$ cat src/rtl/gcd_binary_engine_pkg.sv
// gcd_binary_engine_pkg
// Shared definitions for the binary (Stein) GCD engine:
//   - default operand/result width and cycle-counter width
//   - FSM state enumeration used by the top level
package gcd_binary_engine_pkg;

   localparam int DEF_WIDTH = 32;
   localparam int DEF_CNT_W = 8;

   typedef enum logic [1:0] {
      ST_IDLE = 2'd0,
      ST_RUN  = 2'd1,
      ST_DONE = 2'd2
   } state_t;

endpackage

$ cat src/rtl/gcd_binary_engine_if.sv
// gcd_binary_engine_if
// Start/done control bus of the GCD engine.
//   start        : request, accepted on a rising edge while ready=1
//   opa, opb     : operands, sampled on the accept edge
//   ready        : engine can accept start
//   done         : one-cycle pulse when a result is produced
//   result_valid : result/cycles valid, held until next accept or reset
//   result       : gcd(opa, opb)
//   cycles       : RUN cycles used by the last job (saturating)
// Modports: master = requester, slave = engine.
interface gcd_binary_engine_if
   import gcd_binary_engine_pkg::*;
#(
   parameter int WIDTH = DEF_WIDTH,
   parameter int CNT_W = DEF_CNT_W
);

   logic             start;
   logic [WIDTH-1:0] opa;
   logic [WIDTH-1:0] opb;
   logic             ready;
   logic             done;
   logic             result_valid;
   logic [WIDTH-1:0] result;
   logic [CNT_W-1:0] cycles;

   modport master (
      output start, opa, opb,
      input  ready, done, result_valid, result, cycles
   );

   modport slave (
      input  start, opa, opb,
      output ready, done, result_valid, result, cycles
   );

endinterface

$ cat src/rtl/gcd_binary_engine_step.sv
// gcd_step
// One combinational reduction step of the binary GCD algorithm.
//   a, b, k          : current operands and common power-of-two count
//   a_next, b_next,
//   k_next           : operands/count after this step
//   term             : operands have converged (or one is zero)
//   final_val        : gcd value for the terminating step, (a|b) << k
module gcd_step
   import gcd_binary_engine_pkg::*;
#(
   parameter  int WIDTH = DEF_WIDTH,
   localparam int K_W   = $clog2(WIDTH)
) (
   input  logic [WIDTH-1:0] a,
   input  logic [WIDTH-1:0] b,
   input  logic [K_W-1:0]   k,
   output logic [WIDTH-1:0] a_next,
   output logic [WIDTH-1:0] b_next,
   output logic [K_W-1:0]   k_next,
   output logic             term,
   output logic [WIDTH-1:0] final_val
);

   logic [WIDTH-1:0] base;

   // gcd(0,x)=x; when a==b either operand is the answer.
   assign base      = (a == '0) ? b : a;
   assign final_val = base << k;

   always_comb begin
      a_next = a;
      b_next = b;
      k_next = k;
      term   = 1'b0;
      if ((a == b) || (a == '0) || (b == '0)) begin
         term = 1'b1;
      end else if (!a[0] && !b[0]) begin
         // Shared factor of two: strip it and remember it in k.
         a_next = a >> 1;
         b_next = b >> 1;
         k_next = k + K_W'(1);
      end else if (!a[0]) begin
         a_next = a >> 1;
      end else if (!b[0]) begin
         b_next = b >> 1;
      end else if (a > b) begin
         // Difference of two odds is even, so the shift is free.
         a_next = (a - b) >> 1;
      end else begin
         b_next = (b - a) >> 1;
      end
   end

endmodule

$ cat src/rtl/gcd_binary_engine.sv
// gcd_binary_engine
// Binary (Stein) GCD engine, one reduction step per clock.
//   clk : rising-edge clock
//   rst : asynchronous, active-low reset
//   bus : gcd_binary_engine_if.slave (start/opa/opb in;
//         ready/done/result_valid/result/cycles out)
// The FSM is IDLE -> RUN -> DONE; DONE lasts one cycle and either
// restarts straight into RUN (start held) or falls back to IDLE.
module gcd_binary_engine
   import gcd_binary_engine_pkg::*;
#(
   parameter int WIDTH = DEF_WIDTH,
   parameter int CNT_W = DEF_CNT_W
) (
   input  logic              clk,
   input  logic              rst,
   gcd_binary_engine_if.slave bus
);

   localparam int               K_W     = $clog2(WIDTH);
   localparam logic [CNT_W-1:0] CNT_MAX = '1;

   state_t           state_reg, state_next;
   logic [WIDTH-1:0] a_reg, b_reg;
   logic [K_W-1:0]   k_reg;
   logic [CNT_W-1:0] cnt_reg;
   logic [WIDTH-1:0] result_reg;
   logic [CNT_W-1:0] cycles_reg;
   logic             result_valid_reg;

   logic             load;
   logic             step_en;
   logic [CNT_W-1:0] cnt_next;

   logic [WIDTH-1:0] a_next, b_next, final_val;
   logic [K_W-1:0]   k_next;
   logic             term;

   gcd_step #(.WIDTH(WIDTH)) u_step (
      .a         (a_reg),
      .b         (b_reg),
      .k         (k_reg),
      .a_next    (a_next),
      .b_next    (b_next),
      .k_next    (k_next),
      .term      (term),
      .final_val (final_val)
   );

   // Counter saturates so very long jobs with a narrow CNT_W stay readable.
   assign cnt_next = (cnt_reg == CNT_MAX) ? cnt_reg : cnt_reg + CNT_W'(1);

   always_comb begin
      state_next = state_reg;
      load       = 1'b0;
      step_en    = 1'b0;
      case (state_reg)
         ST_IDLE: begin
            if (bus.start) begin
               load       = 1'b1;
               state_next = ST_RUN;
            end
         end
         ST_RUN: begin
            step_en = 1'b1;
            if (term) state_next = ST_DONE;
         end
         ST_DONE: begin
            if (bus.start) begin
               load       = 1'b1;
               state_next = ST_RUN;
            end else begin
               state_next = ST_IDLE;
            end
         end
         default: state_next = ST_IDLE;
      endcase
   end

   always_ff @(posedge clk or negedge rst) begin
      if (!rst) begin
         state_reg        <= ST_IDLE;
         a_reg            <= '0;
         b_reg            <= '0;
         k_reg            <= '0;
         cnt_reg          <= '0;
         result_reg       <= '0;
         cycles_reg       <= '0;
         result_valid_reg <= 1'b0;
      end else begin
         state_reg <= state_next;
         // Datapath registers only move on accept or while running.
         if (load) begin
            a_reg            <= bus.opa;
            b_reg            <= bus.opb;
            k_reg            <= '0;
            cnt_reg          <= '0;
            result_valid_reg <= 1'b0;
         end else if (step_en) begin
            cnt_reg <= cnt_next;
            if (term) begin
               result_reg       <= final_val;
               cycles_reg       <= cnt_next;
               result_valid_reg <= 1'b1;
            end else begin
               a_reg <= a_next;
               b_reg <= b_next;
               k_reg <= k_next;
            end
         end
      end
   end

   assign bus.ready        = (state_reg != ST_RUN);
   assign bus.done         = (state_reg == ST_DONE);
   assign bus.result_valid = result_valid_reg;
   assign bus.result       = result_reg;
   assign bus.cycles       = cycles_reg;

endmodule
$ cat src/flat_wrapper.sv
// flat-port wrapper written by rule: the top's interface ports become plain ports
module gcd_binary_engine_flat import gcd_binary_engine_pkg::*;
#(
   parameter int WIDTH = DEF_WIDTH,
   parameter int CNT_W = DEF_CNT_W
)
  (clk, rst, bus_start, bus_opa, bus_opb, bus_ready, bus_done, bus_result_valid, bus_result, bus_cycles);
  gcd_binary_engine_if #(.WIDTH(WIDTH), .CNT_W(CNT_W)) bus_i ();
  input  logic clk;
  input  logic rst;
  input wire logic [$bits(bus_i.start)-1:0] bus_start;
  input wire logic [$bits(bus_i.opa)-1:0] bus_opa;
  input wire logic [$bits(bus_i.opb)-1:0] bus_opb;
  output wire logic [$bits(bus_i.ready)-1:0] bus_ready;
  output wire logic [$bits(bus_i.done)-1:0] bus_done;
  output wire logic [$bits(bus_i.result_valid)-1:0] bus_result_valid;
  output wire logic [$bits(bus_i.result)-1:0] bus_result;
  output wire logic [$bits(bus_i.cycles)-1:0] bus_cycles;
  assign bus_i.start = bus_start;
  assign bus_i.opa = bus_opa;
  assign bus_i.opb = bus_opb;
  assign bus_ready = bus_i.ready;
  assign bus_done = bus_i.done;
  assign bus_result_valid = bus_i.result_valid;
  assign bus_result = bus_i.result;
  assign bus_cycles = bus_i.cycles;
  gcd_binary_engine #(.WIDTH(WIDTH), .CNT_W(CNT_W)) u_core (.clk(clk), .rst(rst), .bus(bus_i));
endmodule
$ cat config.mk
export PLATFORM = asap7
export DESIGN_NAME = gcd_binary_engine_flat
export DESIGN_NICKNAME = d
export VERILOG_FILES = /design/src/rtl/gcd_binary_engine_pkg.sv /design/src/rtl/gcd_binary_engine_if.sv /design/src/rtl/gcd_binary_engine_step.sv /design/src/rtl/gcd_binary_engine.sv /design/src/flat_wrapper.sv
export SDC_FILE = /design/constraint.sdc
export NUM_CORES = 1
export LEC_CHECK = 0
export BUFFER_PORTS_ARGS = -buffer_cell BUFx2_ASAP7_75t_R
export CAP_MARGIN = 20
export CELL_PAD_IN_SITES_DETAIL_PLACEMENT = 1
export CELL_PAD_IN_SITES_GLOBAL_PLACEMENT = 1
export CORE_MARGIN = 2
export CORE_UTILIZATION = 54
export CORNER = BC
export CTS_BUF_LIST = BUFx8_ASAP7_75t_R
export DETAILED_ROUTE_END_ITERATION = 10
export GPL_ROUTABILITY_DRIVEN = 0
export MAX_ROUTING_LAYER = M5
export PLACE_DENSITY = 0.94
export SETUP_SLACK_MARGIN = 15.0
export SYNTH_ARGS = -nofsm -noshare
export SYNTH_HDL_FRONTEND = slang
export SYNTH_SLANG_ARGS = --single-unit
$ cat constraint.sdc
# times in ps, capacitances in fF
create_clock -name clk -period 735 [get_ports clk]
set_input_delay 147 -clock clk [delete_from_list [all_inputs] [get_ports clk]]
set_output_delay 147 -clock clk [all_outputs]
set_load 3 [all_outputs]
==> flow_summary.html, run 1 <==
<table>
<tr><th>Metric</th><th>Value</th></tr>
<tr><th colspan="2">Worst setup path</th></tr>
<tr><td>Critical Path Most Common Cell</td><td>AO221x1</td></tr>
<tr><td>Flop2flop setup slack</td><td>180 ps</td></tr>
<tr><td>Worst-path fanout max</td><td>38</td></tr>
<tr><td>Cell chain of the critical path</td><td>BUFx3, INVx1, AND2x2, FAx1, MAJx2, OA21x2, AO21x2, AO221x1, AOI211x1, OAI21x1, AO221x1, AO21x1, OA211x2</td></tr>
<tr><td>Max stage delay cell, worst path</td><td>OAI21x1</td></tr>
<tr><td>Startpoint of the lowest-slack register-to-register path</td><td>u_core.b_reg[0]$_DFFE_PN0P_</td></tr>
<tr><td>Worst Setup Path Type</td><td>flip-flop to flip-flop</td></tr>
<tr><td>Worst EP required</td><td>770 ps</td></tr>
<tr><td>Startpoint type of the worst setup path</td><td>flip-flop</td></tr>
<tr><td>Sort of element at the end of the critical path</td><td>flip-flop</td></tr>
<tr><td>Worst reg2reg path endpoint</td><td>u_core.b_reg[18]$_DFFE_PN0P_</td></tr>
<tr><td>Arrival time at the worst endpoint</td><td>590 ps</td></tr>
<tr><td>Worst reg2reg path depth</td><td>13</td></tr>
<tr><td>Crit-path max cell delay</td><td>97 ps</td></tr>
<tr><th colspan="2">Routing</th></tr>
<tr><td>Vias per cell</td><td>9.29</td></tr>
<tr><td>Number of nets with antenna violations after detailed routing</td><td>0</td></tr>
<tr><td>Residual DRC count</td><td>0</td></tr>
<tr><td>Detailed router's first-iteration violation count</td><td>669</td></tr>
<tr><td>Total iterations of the first detailed-routing run</td><td>4</td></tr>
<tr><td>Number of vias in the routed layout</td><td>17400</td></tr>
<tr><td>Detailed-route wire length per cell</td><td>3.23 µm</td></tr>
<tr><td>Final WL</td><td>6.05 mm</td></tr>
<tr><th colspan="2">STA</th></tr>
<tr><td>Minimum clock period</td><td>555 ps</td></tr>
<tr><td>Setup total negative slack</td><td>0 ps</td></tr>
<tr><td>Worst relative slew slack</td><td>0.335</td></tr>
<tr><td>Unrepaired setup endpoints after global routing</td><td>no</td></tr>
<tr><td>Final Hold Violating Endpoints</td><td>0</td></tr>
<tr><td>Setup-violating endpoint count in the final report</td><td>0</td></tr>
<tr><td>Final count of pins violating max slew</td><td>0</td></tr>
<tr><td>Clk_skew</td><td>4.31 ps</td></tr>
<tr><td>Worst Tran Pin Value</td><td>213 ps</td></tr>
<tr><td>Fmax</td><td>1800 MHz</td></tr>
<tr><td>Final Worst Setup Slack</td><td>180 ps</td></tr>
<tr><td>Share of the clock period used by the worst path after layout</td><td>0.755</td></tr>
<tr><td>Hold Worst Slack</td><td>39.8 ps</td></tr>
<tr><th colspan="2">Global route</th></tr>
<tr><td>Largest net degree at the start of global routing</td><td>62</td></tr>
<tr><td>Vias in the first global route</td><td>15600</td></tr>
<tr><td>Aggregate global-route resource usage</td><td>0.172</td></tr>
<tr><td>Final global-route overflow total</td><td>0</td></tr>
<tr><td>Global-route wire length before repair</td><td>8.97 mm</td></tr>
<tr><th colspan="2">Power and ir drop</th></tr>
<tr><td>VDD IR max</td><td>0.00568 V</td></tr>
<tr><td>Static Leakage</td><td>119 nW</td></tr>
<tr><td>Ratio of total power to cell area</td><td>18500 nW/µm²</td></tr>
<tr><th colspan="2">Synth</th></tr>
<tr><td>Ranking of synthesized cells by area</td><td>DFFASRHQNx1 (23%), OA211x2 (6.2%), XNOR2x2 (5.9%)</td></tr>
<tr><td>Synthesis-stage register bit count</td><td>120</td></tr>
<tr><td>Synthesized instance count</td><td>1602</td></tr>
<tr><td>Register area share after synthesis</td><td>0.230</td></tr>
<tr><td>Top cell type by total area after synthesis</td><td>DFFASRHQNx1</td></tr>
<tr><td>Flip-flop cell with the highest count after synthesis</td><td>DFFASRHQNx1</td></tr>
<tr><td>Share of Yosys cell area claimed by the top area cell type</td><td>0.230</td></tr>
<tr><td>Async S/R FF share, synth</td><td>1.00</td></tr>
<tr><td>Mapped cell area</td><td>198 µm²</td></tr>
<tr><td>Per-instance average area after synthesis</td><td>0.124 µm²</td></tr>
<tr><td>Cell variety after synth</td><td>51</td></tr>
<tr><td>Yosys warns</td><td>1</td></tr>
<tr><th colspan="2">Place</th></tr>
<tr><td>Port Buffer Count</td><td>109</td></tr>
<tr><td>Count of placed standard cells including taps</td><td>1842</td></tr>
<tr><td>Place WS</td><td>205 ps</td></tr>
<tr><td>HPWL reported at the end of detailed placement</td><td>4.51 mm</td></tr>
<tr><th colspan="2">Worst hold path</th></tr>
<tr><td>Min-Delay Path Class</td><td>flip-flop to flip-flop</td></tr>
<tr><td>Beginning of the worst hold path</td><td>u_core.bus.result[14]$_DFFE_PN0P_</td></tr>
<tr><td>Cells on Worst Hold Path</td><td>1</td></tr>
<tr><td>Hold Path Sink</td><td>u_core.bus.result[14]$_DFFE_PN0P_</td></tr>
<tr><th colspan="2">Cells and area</th></tr>
<tr><td>Post-route non-filler standard cell count</td><td>1874</td></tr>
<tr><td>Leading cell types in the layout, fill and taps excluded</td><td>INVx1 (142), AO21x1 (132), AND2x2 (125), DFFASRHQNx1 (120), TIEHIx1 (120)</td></tr>
<tr><td>Number of antenna cells inserted</td><td>0</td></tr>
<tr><td>Fraction of final layout cells with drive strength greater than 1</td><td>0.377</td></tr>
<tr><td>Leading cell type in the layout, fill and taps excluded</td><td>INVx1</td></tr>
<tr><td>Number of nets in the layout</td><td>1790</td></tr>
<tr><td>Number of fillers in the final layout</td><td>2722</td></tr>
<tr><td>Area Overhead vs Synth</td><td>5.90%</td></tr>
<tr><th colspan="2">Floorplan</th></tr>
<tr><td>I/O pins</td><td>110</td></tr>
<tr><td>Die W</td><td>23.1 µm</td></tr>
<tr><td>Effective utilization at floorplan</td><td>0.549</td></tr>
<tr><td>Floorplan die height</td><td>23.1 µm</td></tr>
<tr><td>Site row count</td><td>70</td></tr>
<tr><td>Core Footprint</td><td>360 µm²</td></tr>
<tr><td>Die Outline Area</td><td>536 µm²</td></tr>
<tr><th colspan="2">Clock tree</th></tr>
<tr><td>Number of buffers on the longest clock path</td><td>2</td></tr>
<tr><td>TritonCTS sink count</td><td>120</td></tr>
<tr><td>CTS H-tree lvls</td><td>4</td></tr>
<tr><td>Number of setup buffers added after CTS</td><td>0</td></tr>
<tr><td>Number of cells upsized or downsized after cts</td><td>0</td></tr>
<tr><td>Cell chosen for the clock root</td><td>BUFx8</td></tr>
<tr><td>Clock tree from TritonCTS</td><td>done</td></tr>
<tr><td>Number of buffers inserted during clock tree synthesis</td><td>17</td></tr>
<tr><td>Source-to-sink clock delay at the later pin of the worst-skew pair</td><td>51 ps</td></tr>
<tr><td>Number of buffers added to fix hold violations after cts</td><td>0</td></tr>
<tr><td>Clock edge transition at the registers on the reported setup and hold paths</td><td>13 ps</td></tr>
<tr><th colspan="2">Run</th></tr>
<tr><td>Max-Cap Viols</td><td>0</td></tr>
<tr><th colspan="2">Outcome</th></tr>
<tr><td>Outcome</td><td>finished, final reports clean</td></tr>
</table>
[area by class of cell]
cell class	instances	area (µm²)	area share
flip-flops and latches	120	45.5	0.217
clock buffers	21	3.67	0.0175
tie cells	120	5.25	0.0250
repair buffers	114	8.40	0.0401
well taps	140	4.08	0.0195
clock inverters	11	1.46	0.00695
multi-input cells	1204	135	0.644
inverters	144	6.33	0.0302
[critical path: cells and delay by family (launching register included)]
kind,cells,cell delay (ps)
compound gates,8,278
fa+ha+maj,2,50
buf+inv,2,107
flops,1,39
simple gates,1,38
[cell usage after synthesis, drive strengths merged, types with 38 or more instances]
master and instances:
OA211 106, XNOR2 77, NAND2 104, AND3 54, AO221 58, BUF 133, AND2 129, AND4 39
AO32 38, OR2 48, INV 144, OAI21 60, OA21 74, DFFASRHQN 120, AO21 135, OR3 47
[where the power goes]
group          leakage [nW]  switching [W]  internal, W
Clock                  4.00       0.000120     0.000139
Combinational           102        0.00149      0.00155
Sequential             13.3       0.000252     0.000330
[kinds of logic after synthesis]
kind of cell	Yosys count	share of synthesized area
compound gates	597	0.359
xor+xnor	95	0.0773
fa+ha+maj	17	0.0120
buf+inv	277	0.0885
flops	120	0.230
other cells	1	0.000221
simple gates	495	0.233
[how the worst max path moves through the flow]
stage | slack [ps] | endpoint | depth (start not counted) | from
detailed placement | 205 | u_core.b_reg[18]$_DFFE_PN0P_ | 13 | u_core.b_reg[0]$_DFFE_PN0P_
finish | 180 | u_core.b_reg[18]$_DFFE_PN0P_ | 13 | u_core.b_reg[0]$_DFFE_PN0P_
floorplan | 340 | u_core.b_reg[29]$_DFFE_PN0P_ | 14 | u_core.b_reg[0]$_DFFE_PN0P_
CTS | 201 | u_core.b_reg[18]$_DFFE_PN0P_ | 13 | u_core.b_reg[0]$_DFFE_PN0P_
global placement | 217 | u_core.b_reg[18]$_DFFE_PN0P_ | 13 | u_core.b_reg[0]$_DFFE_PN0P_
global route | 177 | u_core.b_reg[25]$_DFFE_PN0P_ | 13 | u_core.b_reg[0]$_DFFE_PN0P_
[layer usage]
metal / GRT usage / part of all wire / routed length (µm)
M7: - / 0 / 0
M6: - / 0 / 0
M5: 0.0371 / 0.042 / 253
M4: 0.0366 / 0.13 / 777
M3: 0.279 / 0.50 / 3030
M2: 0.285 / 0.33 / 1990
[stage by stage]
stage          area, µm²  total power (W)   util
3_3_place_gp         205          0.00349  0.568
3_5_place_dp         205          0.00354  0.568
5_1_grt              210          0.00396  0.582
2_1_floorplan        203          0.00327      -
6_report             210          0.00388  0.582
4_1_cts              210          0.00381  0.582
Note: power is estimated with default switching activity, not from simulation.
==> run 2: changes to the inputs <==
- CORE_UTILIZATION: 54 -> 45
- PLACE_DENSITY: 0.94 -> 0.84
- clock period: 735 -> 487 ps (I/O delays scaled with it)
==> flow_summary.html, run 2 (synthesis results as in run 1) <==
<table>
<tr><th>Metric</th><th>Value</th></tr>
<tr><th colspan="2">Outcome</th></tr>
<tr><td>Outcome</td><td>finished, final reports clean (unchanged)</td></tr>
<tr><th colspan="2">Cells and area</th></tr>
<tr><td>Number of fillers in the final layout</td><td>2995 (was 2722)</td></tr>
<tr><td>Area Overhead vs Synth</td><td>6.83% (was 5.90%)</td></tr>
<tr><td>Number of antenna cells inserted</td><td>0 (unchanged)</td></tr>
<tr><td>Leading cell types in the layout, fill and taps excluded</td><td>INVx1 (145), AO21x1 (132), AND2x2 (125), DFFASRHQNx1 (120), TIEHIx1 (120) (was INVx1 (142), AO21x1 (132), AND2x2 (125), DFFASRHQNx1 (120), TIEHIx1 (120))</td></tr>
<tr><td>Number of nets in the layout</td><td>1817 (was 1790)</td></tr>
<tr><td>Leading cell type in the layout, fill and taps excluded</td><td>INVx1 (unchanged)</td></tr>
<tr><td>Fraction of final layout cells with drive strength greater than 1</td><td>0.385 (was 0.377)</td></tr>
<tr><th colspan="2">STA</th></tr>
<tr><td>Minimum clock period</td><td>414 ps (was 555 ps)</td></tr>
<tr><td>Worst relative slew slack</td><td>0.271 (was 0.335)</td></tr>
<tr><td>Clk_skew</td><td>7.18 ps (was 4.31 ps)</td></tr>
<tr><td>Fmax</td><td>2410 MHz (was 1800 MHz)</td></tr>
<tr><td>Worst Tran Pin Value</td><td>233 ps (was 213 ps)</td></tr>
<tr><td>Share of the clock period used by the worst path after layout</td><td>0.851 (was 0.755)</td></tr>
<tr><td>Final Worst Setup Slack</td><td>72.6 ps (was 180 ps)</td></tr>
<tr><td>Setup total negative slack</td><td>0 ps (unchanged)</td></tr>
<tr><td>Setup-violating endpoint count in the final report</td><td>0 (unchanged)</td></tr>
<tr><td>Final Hold Violating Endpoints</td><td>0 (unchanged)</td></tr>
<tr><td>Final count of pins violating max slew</td><td>0 (unchanged)</td></tr>
<tr><td>Unrepaired setup endpoints after global routing</td><td>no (unchanged)</td></tr>
<tr><th colspan="2">Power and ir drop</th></tr>
<tr><td>Ratio of total power to cell area</td><td>27600 nW/µm² (was 18500 nW/µm²)</td></tr>
<tr><td>Static Leakage</td><td>121 nW (was 119 nW)</td></tr>
<tr><td>VDD IR max</td><td>0.00794 V (was 0.00568 V)</td></tr>
<tr><th colspan="2">Clock tree</th></tr>
<tr><td>Number of buffers added to fix hold violations after cts</td><td>0 (unchanged)</td></tr>
<tr><td>Cell chosen for the clock root</td><td>BUFx8 (unchanged)</td></tr>
<tr><td>CTS H-tree lvls</td><td>4 (unchanged)</td></tr>
<tr><td>Clock tree from TritonCTS</td><td>done (unchanged)</td></tr>
<tr><td>Number of buffers inserted during clock tree synthesis</td><td>17 (unchanged)</td></tr>
<tr><td>Clock edge transition at the registers on the reported setup and hold paths</td><td>13 ps (about the same)</td></tr>
<tr><td>Number of cells upsized or downsized after cts</td><td>0 (unchanged)</td></tr>
<tr><td>Number of setup buffers added after CTS</td><td>0 (unchanged)</td></tr>
<tr><td>Number of buffers on the longest clock path</td><td>2 (unchanged)</td></tr>
<tr><td>TritonCTS sink count</td><td>120 (unchanged)</td></tr>
<tr><td>Source-to-sink clock delay at the later pin of the worst-skew pair</td><td>54 ps (was 51 ps)</td></tr>
<tr><th colspan="2">Routing</th></tr>
<tr><td>Total iterations of the first detailed-routing run</td><td>5 (was 4)</td></tr>
<tr><td>Number of nets with antenna violations after detailed routing</td><td>0 (unchanged)</td></tr>
<tr><td>Detailed router's first-iteration violation count</td><td>604 (was 669)</td></tr>
<tr><td>Number of vias in the routed layout</td><td>17100 (was 17400)</td></tr>
<tr><td>Residual DRC count</td><td>0 (unchanged)</td></tr>
<tr><td>Vias per cell</td><td>8.95 (was 9.29)</td></tr>
<tr><td>Final WL</td><td>6.11 mm (was 6.05 mm)</td></tr>
<tr><td>Detailed-route wire length per cell</td><td>3.19 µm (was 3.23 µm)</td></tr>
<tr><th colspan="2">Floorplan</th></tr>
<tr><td>Effective utilization at floorplan</td><td>0.456 (was 0.549)</td></tr>
<tr><td>Site row count</td><td>77 (was 70)</td></tr>
<tr><td>Die Outline Area</td><td>624 µm² (was 536 µm²)</td></tr>
<tr><td>Core Footprint</td><td>434 µm² (was 360 µm²)</td></tr>
<tr><td>Die W</td><td>25.0 µm (was 23.1 µm)</td></tr>
<tr><td>Floorplan die height</td><td>25.0 µm (was 23.1 µm)</td></tr>
<tr><td>I/O pins</td><td>110 (unchanged)</td></tr>
<tr><th colspan="2">Worst setup path</th></tr>
<tr><td>Worst-path fanout max</td><td>19 (was 38)</td></tr>
<tr><td>Startpoint type of the worst setup path</td><td>flip-flop (unchanged)</td></tr>
<tr><td>Worst Setup Path Type</td><td>flip-flop to flip-flop (unchanged)</td></tr>
<tr><td>Max stage delay cell, worst path</td><td>DFFASRHQNx1 (was OAI21x1)</td></tr>
<tr><td>Worst EP required</td><td>532 ps (was 770 ps)</td></tr>
<tr><td>Critical Path Most Common Cell</td><td>AND3x1 (was AO221x1)</td></tr>
<tr><td>Arrival time at the worst endpoint</td><td>460 ps (was 590 ps)</td></tr>
<tr><td>Crit-path leading delay family</td><td>simple AND/OR/NAND/NOR gates (was compound AO/OA/AOI/OAI gates)</td></tr>
<tr><td>Crit-path max cell delay</td><td>66 ps (was 97 ps)</td></tr>
<tr><td>CP bufs+invs</td><td>0 (was 2)</td></tr>
<tr><td>Cell chain of the critical path</td><td>XNOR2x1, AND4x2, AND3x1, AND3x1, OR4x1, AO21x2, NAND2x1, OA211x2, AO221x1 (was BUFx3, INVx1, AND2x2, FAx1, MAJx2, OA21x2, AO21x2, AO221x1, AOI211x1, OAI21x1, AO221x1, AO21x1, OA211x2)</td></tr>
<tr><td>Sort of element at the end of the critical path</td><td>flip-flop (unchanged)</td></tr>
<tr><th colspan="2">Run</th></tr>
<tr><td>Max-Cap Viols</td><td>0 (unchanged)</td></tr>
<tr><th colspan="2">Place</th></tr>
<tr><td>HPWL reported at the end of detailed placement</td><td>4.64 mm (was 4.51 mm)</td></tr>
<tr><td>Port Buffer Count</td><td>109 (unchanged)</td></tr>
<tr><td>Place WS</td><td>84.7 ps (was 205 ps)</td></tr>
<tr><th colspan="2">Global route</th></tr>
<tr><td>Global-route wire length before repair</td><td>9.06 mm (was 8.97 mm)</td></tr>
<tr><td>Vias in the first global route</td><td>15600 (about the same)</td></tr>
<tr><td>Aggregate global-route resource usage</td><td>0.150 (was 0.172)</td></tr>
<tr><td>Largest net degree at the start of global routing</td><td>65 (was 62)</td></tr>
<tr><td>Final global-route overflow total</td><td>0 (unchanged)</td></tr>
<tr><th colspan="2">Worst hold path</th></tr>
<tr><td>Min-Delay Path Class</td><td>flip-flop to flip-flop (unchanged)</td></tr>
</table>
run 2: worst paths after layout:
| check | startpoint | to | slack [ps] | cells after the start |
|---|---|---|---|---|
| max | u_core.b_reg[23]$_DFFE_PN0P_ | u_core.a_reg[26]$_DFFE_PN0P_ | 73 | 9 |
| min | u_core.bus.cycles[7]$_DFFE_PN0P_ | u_core.bus.cycles[7]$_DFFE_PN0P_ | 40 | 1 |
| max reg2reg | u_core.b_reg[23]$_DFFE_PN0P_ | u_core.a_reg[26]$_DFFE_PN0P_ | 73 | 9 |
| min reg2reg | u_core.bus.cycles[7]$_DFFE_PN0P_ | u_core.bus.cycles[7]$_DFFE_PN0P_ | 40 | 1 |
| max in group asynchronous | rst | u_core.b_reg[5]$_DFFE_PN0P_ | 332 | 2 |
| min in group asynchronous | rst | u_core.bus.result[10]$_DFFE_PN0P_ | 60 | 1 |
run 2: power breakdown:
group / switching (W) / internal, W
logic: 0.00236 / 0.00236
clock network: 0.000167 / 0.000180
registers: 0.000274 / 0.000498
run 2: layout make-up:
cell class / instances / area, µm² / share of cell area
clock inverters: 13 / 0.991 / 0.00469
inverters: 144 / 6.33 / 0.0299
clock buffers: 18 / 3.15 / 0.0149
multi-input cells: 1204 / 135 / 0.638
repair buffers: 141 / 10.8 / 0.0512
tie cells: 120 / 5.25 / 0.0248
flip-flops and latches: 120 / 45.5 / 0.215
well taps: 154 / 4.49 / 0.0212
run 2: metal layers:
layer	vias up	track usage	wire, µm
M1	6033	-	-
M2	9532	0.260	2120
M3	1415	0.232	2930
M4	150	0.0407	842
M5	0	0.0300	214
M6	0	-	0
M7	-	-	0
run 2: per-stage QoR:
step           utilization  cells  hold slack, ps  total power [W]  cell area, µm²
3_3_place_gp         0.477   1883            39.2          0.00537             207
4_1_cts              0.487   1914            39.8          0.00577             211
2_1_floorplan            -   1721            37.3          0.00494             203
6_report             0.487   1914            39.6          0.00584             211
5_1_grt              0.487   1914            40.3          0.00600             211
3_5_place_dp         0.477   1883            39.5          0.00541             207
==> run 3: changes to the inputs <==
- CELL_PAD_IN_SITES_DETAIL_PLACEMENT: 1 -> unset
- CELL_PAD_IN_SITES_GLOBAL_PLACEMENT: 1 -> unset
- CORE_UTILIZATION: 45 -> 54
- GPL_TIMING_DRIVEN: unset -> 0
- PLACE_DENSITY: 0.84 -> 0.81
- SETUP_SLACK_MARGIN: 15.0 -> 40.0
==> flow_summary.html, run 3 (synthesis results as in run 1) <==
<table>
<tr><th>Metric</th><th>Value</th></tr>
<tr><th colspan="2">Power and ir drop</th></tr>
<tr><td>Ratio of total power to cell area</td><td>27300 nW/µm² (was 27600 nW/µm²)</td></tr>
<tr><td>VDD IR max</td><td>0.00792 V (was 0.00794 V)</td></tr>
<tr><td>Static Leakage</td><td>130 nW (was 121 nW)</td></tr>
<tr><td>Sum of internal, switching and leakage power</td><td>0.00604 W (was 0.00584 W)</td></tr>
<tr><th colspan="2">STA</th></tr>
<tr><td>Share of the clock period used by the worst path after layout</td><td>0.889 (was 0.851)</td></tr>
<tr><td>Minimum clock period</td><td>433 ps (was 414 ps)</td></tr>
<tr><td>Unrepaired setup endpoints after global routing</td><td>no (unchanged)</td></tr>
<tr><td>Worst relative slew slack</td><td>0.622 (was 0.271)</td></tr>
<tr><td>Worst Tran Pin Value</td><td>121 ps (was 233 ps)</td></tr>
<tr><td>Fmax</td><td>2310 MHz (was 2410 MHz)</td></tr>
<tr><td>Setup total negative slack</td><td>0 ps (unchanged)</td></tr>
<tr><td>Final Hold Violating Endpoints</td><td>0 (unchanged)</td></tr>
<tr><td>Setup-violating endpoint count in the final report</td><td>0 (unchanged)</td></tr>
<tr><td>Clk_skew</td><td>4.40 ps (was 7.18 ps)</td></tr>
<tr><td>Final count of pins violating max slew</td><td>0 (unchanged)</td></tr>
<tr><th colspan="2">Clock tree</th></tr>
<tr><td>Clock tree from TritonCTS</td><td>done (unchanged)</td></tr>
<tr><td>Number of cells upsized or downsized after cts</td><td>0 (unchanged)</td></tr>
<tr><td>Number of buffers on the longest clock path</td><td>2 (unchanged)</td></tr>
<tr><td>CTS H-tree lvls</td><td>4 (unchanged)</td></tr>
<tr><td>Cell chosen for the clock root</td><td>BUFx8 (unchanged)</td></tr>
<tr><td>Number of setup buffers added after CTS</td><td>0 (unchanged)</td></tr>
<tr><td>Source-to-sink clock delay at the later pin of the worst-skew pair</td><td>51 ps (was 54 ps)</td></tr>
<tr><td>Number of buffers added to fix hold violations after cts</td><td>0 (unchanged)</td></tr>
<tr><td>TritonCTS sink count</td><td>120 (unchanged)</td></tr>
<tr><td>Clock edge transition at the registers on the reported setup and hold paths</td><td>13 ps (about the same)</td></tr>
<tr><td>Number of buffers inserted during clock tree synthesis</td><td>17 (unchanged)</td></tr>
<tr><th colspan="2">Routing</th></tr>
<tr><td>Number of nets with antenna violations after detailed routing</td><td>0 (unchanged)</td></tr>
<tr><td>Final WL</td><td>6.16 mm (was 6.11 mm)</td></tr>
<tr><td>Number of vias in the routed layout</td><td>18200 (was 17100)</td></tr>
<tr><td>Vias per cell</td><td>9.07 (was 8.95)</td></tr>
<tr><td>Residual DRC count</td><td>0 (unchanged)</td></tr>
<tr><td>Total iterations of the first detailed-routing run</td><td>5 (unchanged)</td></tr>
<tr><td>Detailed router's first-iteration violation count</td><td>606 (was 604)</td></tr>
<tr><td>Detailed-route wire length per cell</td><td>3.07 µm (was 3.19 µm)</td></tr>
<tr><th colspan="2">Global route</th></tr>
<tr><td>Largest net degree at the start of global routing</td><td>59 (was 65)</td></tr>
<tr><td>Aggregate global-route resource usage</td><td>0.174 (was 0.150)</td></tr>
<tr><td>Global-route wire length before repair</td><td>8.94 mm (was 9.06 mm)</td></tr>
<tr><td>Final global-route overflow total</td><td>0 (unchanged)</td></tr>
<tr><td>Vias in the first global route</td><td>15600 (about the same)</td></tr>
<tr><th colspan="2">Worst setup path</th></tr>
<tr><td>Timing startpoint of the critical path</td><td>u_core.b_reg[0]$_DFFE_PN0P_ (was u_core.b_reg[23]$_DFFE_PN0P_)</td></tr>
<tr><td>Arrival time at the worst endpoint</td><td>468 ps (was 460 ps)</td></tr>
<tr><td>Worst reg2reg path endpoint</td><td>u_core.a_reg[10]$_DFFE_PN0P_ (was u_core.a_reg[26]$_DFFE_PN0P_)</td></tr>
<tr><td>Sort of element at the end of the critical path</td><td>flip-flop (unchanged)</td></tr>
<tr><td>Worst reg2reg path depth</td><td>16 (was 9)</td></tr>
<tr><td>Termination of the worst setup path</td><td>u_core.a_reg[10]$_DFFE_PN0P_ (was u_core.a_reg[26]$_DFFE_PN0P_)</td></tr>
<tr><td>Flop2flop setup slack</td><td>54 ps (was 73 ps)</td></tr>
<tr><td>Worst-path fanout max</td><td>10 (was 19)</td></tr>
<tr><td>Worst EP required</td><td>522 ps (was 532 ps)</td></tr>
<tr><td>Startpoint type of the worst setup path</td><td>flip-flop (unchanged)</td></tr>
<tr><td>Startpoint of the lowest-slack register-to-register path</td><td>u_core.b_reg[0]$_DFFE_PN0P_ (was u_core.b_reg[23]$_DFFE_PN0P_)</td></tr>
<tr><td>Worst Setup Path Type</td><td>flip-flop to flip-flop (unchanged)</td></tr>
<tr><th colspan="2">Floorplan</th></tr>
<tr><td>Core Footprint</td><td>360 µm² (was 434 µm²)</td></tr>
<tr><td>Die W</td><td>23.1 µm (was 25.0 µm)</td></tr>
<tr><td>Effective utilization at floorplan</td><td>0.549 (was 0.456)</td></tr>
<tr><td>Site row count</td><td>70 (was 77)</td></tr>
<tr><td>Die Outline Area</td><td>536 µm² (was 624 µm²)</td></tr>
<tr><td>Floorplan die height</td><td>23.1 µm (was 25.0 µm)</td></tr>
<tr><td>I/O pins</td><td>110 (unchanged)</td></tr>
<tr><th colspan="2">Worst hold path</th></tr>
<tr><td>Min-Delay Path Class</td><td>flip-flop to flip-flop (unchanged)</td></tr>
<tr><th colspan="2">Place</th></tr>
<tr><td>Total placed instance area</td><td>216 µm² (was 207 µm²)</td></tr>
<tr><td>Port Buffer Count</td><td>109 (unchanged)</td></tr>
<tr><td>HPWL reported at the end of detailed placement</td><td>4.88 mm (was 4.64 mm)</td></tr>
<tr><th colspan="2">Cells and area</th></tr>
<tr><td>Area occupied by multi-input gates</td><td>135 µm² (about the same)</td></tr>
<tr><td>Final instance area</td><td>221 µm² (was 211 µm²)</td></tr>
<tr><td>Fraction of final layout cells with drive strength greater than 1</td><td>0.421 (was 0.385)</td></tr>
<tr><td>Number of nets in the layout</td><td>1924 (was 1817)</td></tr>
<tr><td>Area Overhead vs Synth</td><td>11.7% (was 6.83%)</td></tr>
<tr><td>Number of fillers in the final layout</td><td>1934 (was 2995)</td></tr>
<tr><td>Leading cell types in the layout, fill and taps excluded</td><td>BUFx2 (200), INVx1 (143), AO21x1 (132), AND2x2 (125) (was INVx1 (145), AO21x1 (132), AND2x2 (125), DFFASRHQNx1 (120), TIEHIx1 (120))</td></tr>
<tr><td>Number of antenna cells inserted</td><td>0 (unchanged)</td></tr>
<tr><td>Leading cell type in the layout, fill and taps excluded</td><td>BUFx2 (was INVx1)</td></tr>
<tr><td>Reg area</td><td>45.5 µm² (unchanged)</td></tr>
<tr><th colspan="2">Run</th></tr>
<tr><td>Max-Cap Viols</td><td>0 (unchanged)</td></tr>
<tr><th colspan="2">Outcome</th></tr>
<tr><td>Outcome</td><td>finished, final reports clean (unchanged)</td></tr>
</table>
[run 3: cell type report]
cell class,instances,share of cell area
Multi-Input combinational cell,1204,0.610
Sequential cell,120,0.206
Buffer,133,0.0506
Timing Repair Buffer,115,0.0405
Inverter,144,0.0286
Tie cell,120,0.0237
Tap cell,140,0.0185
Clock buffer,19,0.0150
Clock inverter,13,0.00699
[run 3: metrics by stage]
step | cells | utilization | setup slack (ps) | hold WS (ps)
floorplan | 1721 | - | 92.0 | 37.3
global placement | 1970 | 0.597 | 48.5 | 39.0
detailed placement | 1972 | 0.599 | 45.9 | 39.1
CTS | 2004 | 0.613 | 42.5 | 39.3
global route | 2008 | 0.614 | 55.4 | 40.5
finish | 2008 | 0.614 | 54.0 | 39.4
[run 3: worst min-delay path by stage]
stage,from,to,depth (start not counted)
2_1_floorplan,u_core.bus.result[12]$_DFFE_PN0P_,u_core.bus.result[12]$_DFFE_PN0P_,1
3_3_place_gp,u_core.bus.result[12]$_DFFE_PN0P_,u_core.bus.result[12]$_DFFE_PN0P_,1
3_5_place_dp,u_core.bus.result[12]$_DFFE_PN0P_,u_core.bus.result[12]$_DFFE_PN0P_,1
4_1_cts,u_core.bus.result[14]$_DFFE_PN0P_,u_core.bus.result[14]$_DFFE_PN0P_,1
5_1_grt,u_core.bus.result[12]$_DFFE_PN0P_,u_core.bus.result[12]$_DFFE_PN0P_,1
6_report,u_core.bus.result[14]$_DFFE_PN0P_,u_core.bus.result[14]$_DFFE_PN0P_,1
[run 3: worst max-delay path, cell delays in order, from the launching register on]
cell and delay, ps:
DFFASRHQNx1 44, BUFx2 28, INVx1 23, AND2x2 27, FAx1 27, MAJx2 25, OA21x2 18, AO21x2 22
AO221x1 28, AOI211x1 20, BUFx3 22, BUFx3 17, OR2x2 24, BUFx4f 23, OR3x1 25, NAND2x1 8
OA222x2 27
[run 3: report_power, final]
part	leakage [nW]	internal (W)	switching [W]	total, W
Clock	3.73	0.000192	0.000177	0.000369
Sequential	13.3	0.000497	0.000102	0.000599
Combinational	113	0.00249	0.00258	0.00507
[run 3: metal layers]
layer | track usage | up-vias | wire length (µm)
M1 | - | 6250 | -
M2 | 0.282 | 9749 | 1880
M3 | 0.278 | 1947 | 3010
M4 | 0.0485 | 260 | 979
M5 | 0.0417 | 0 | 296
M6 | - | 0 | 0
M7 | - | - | 0
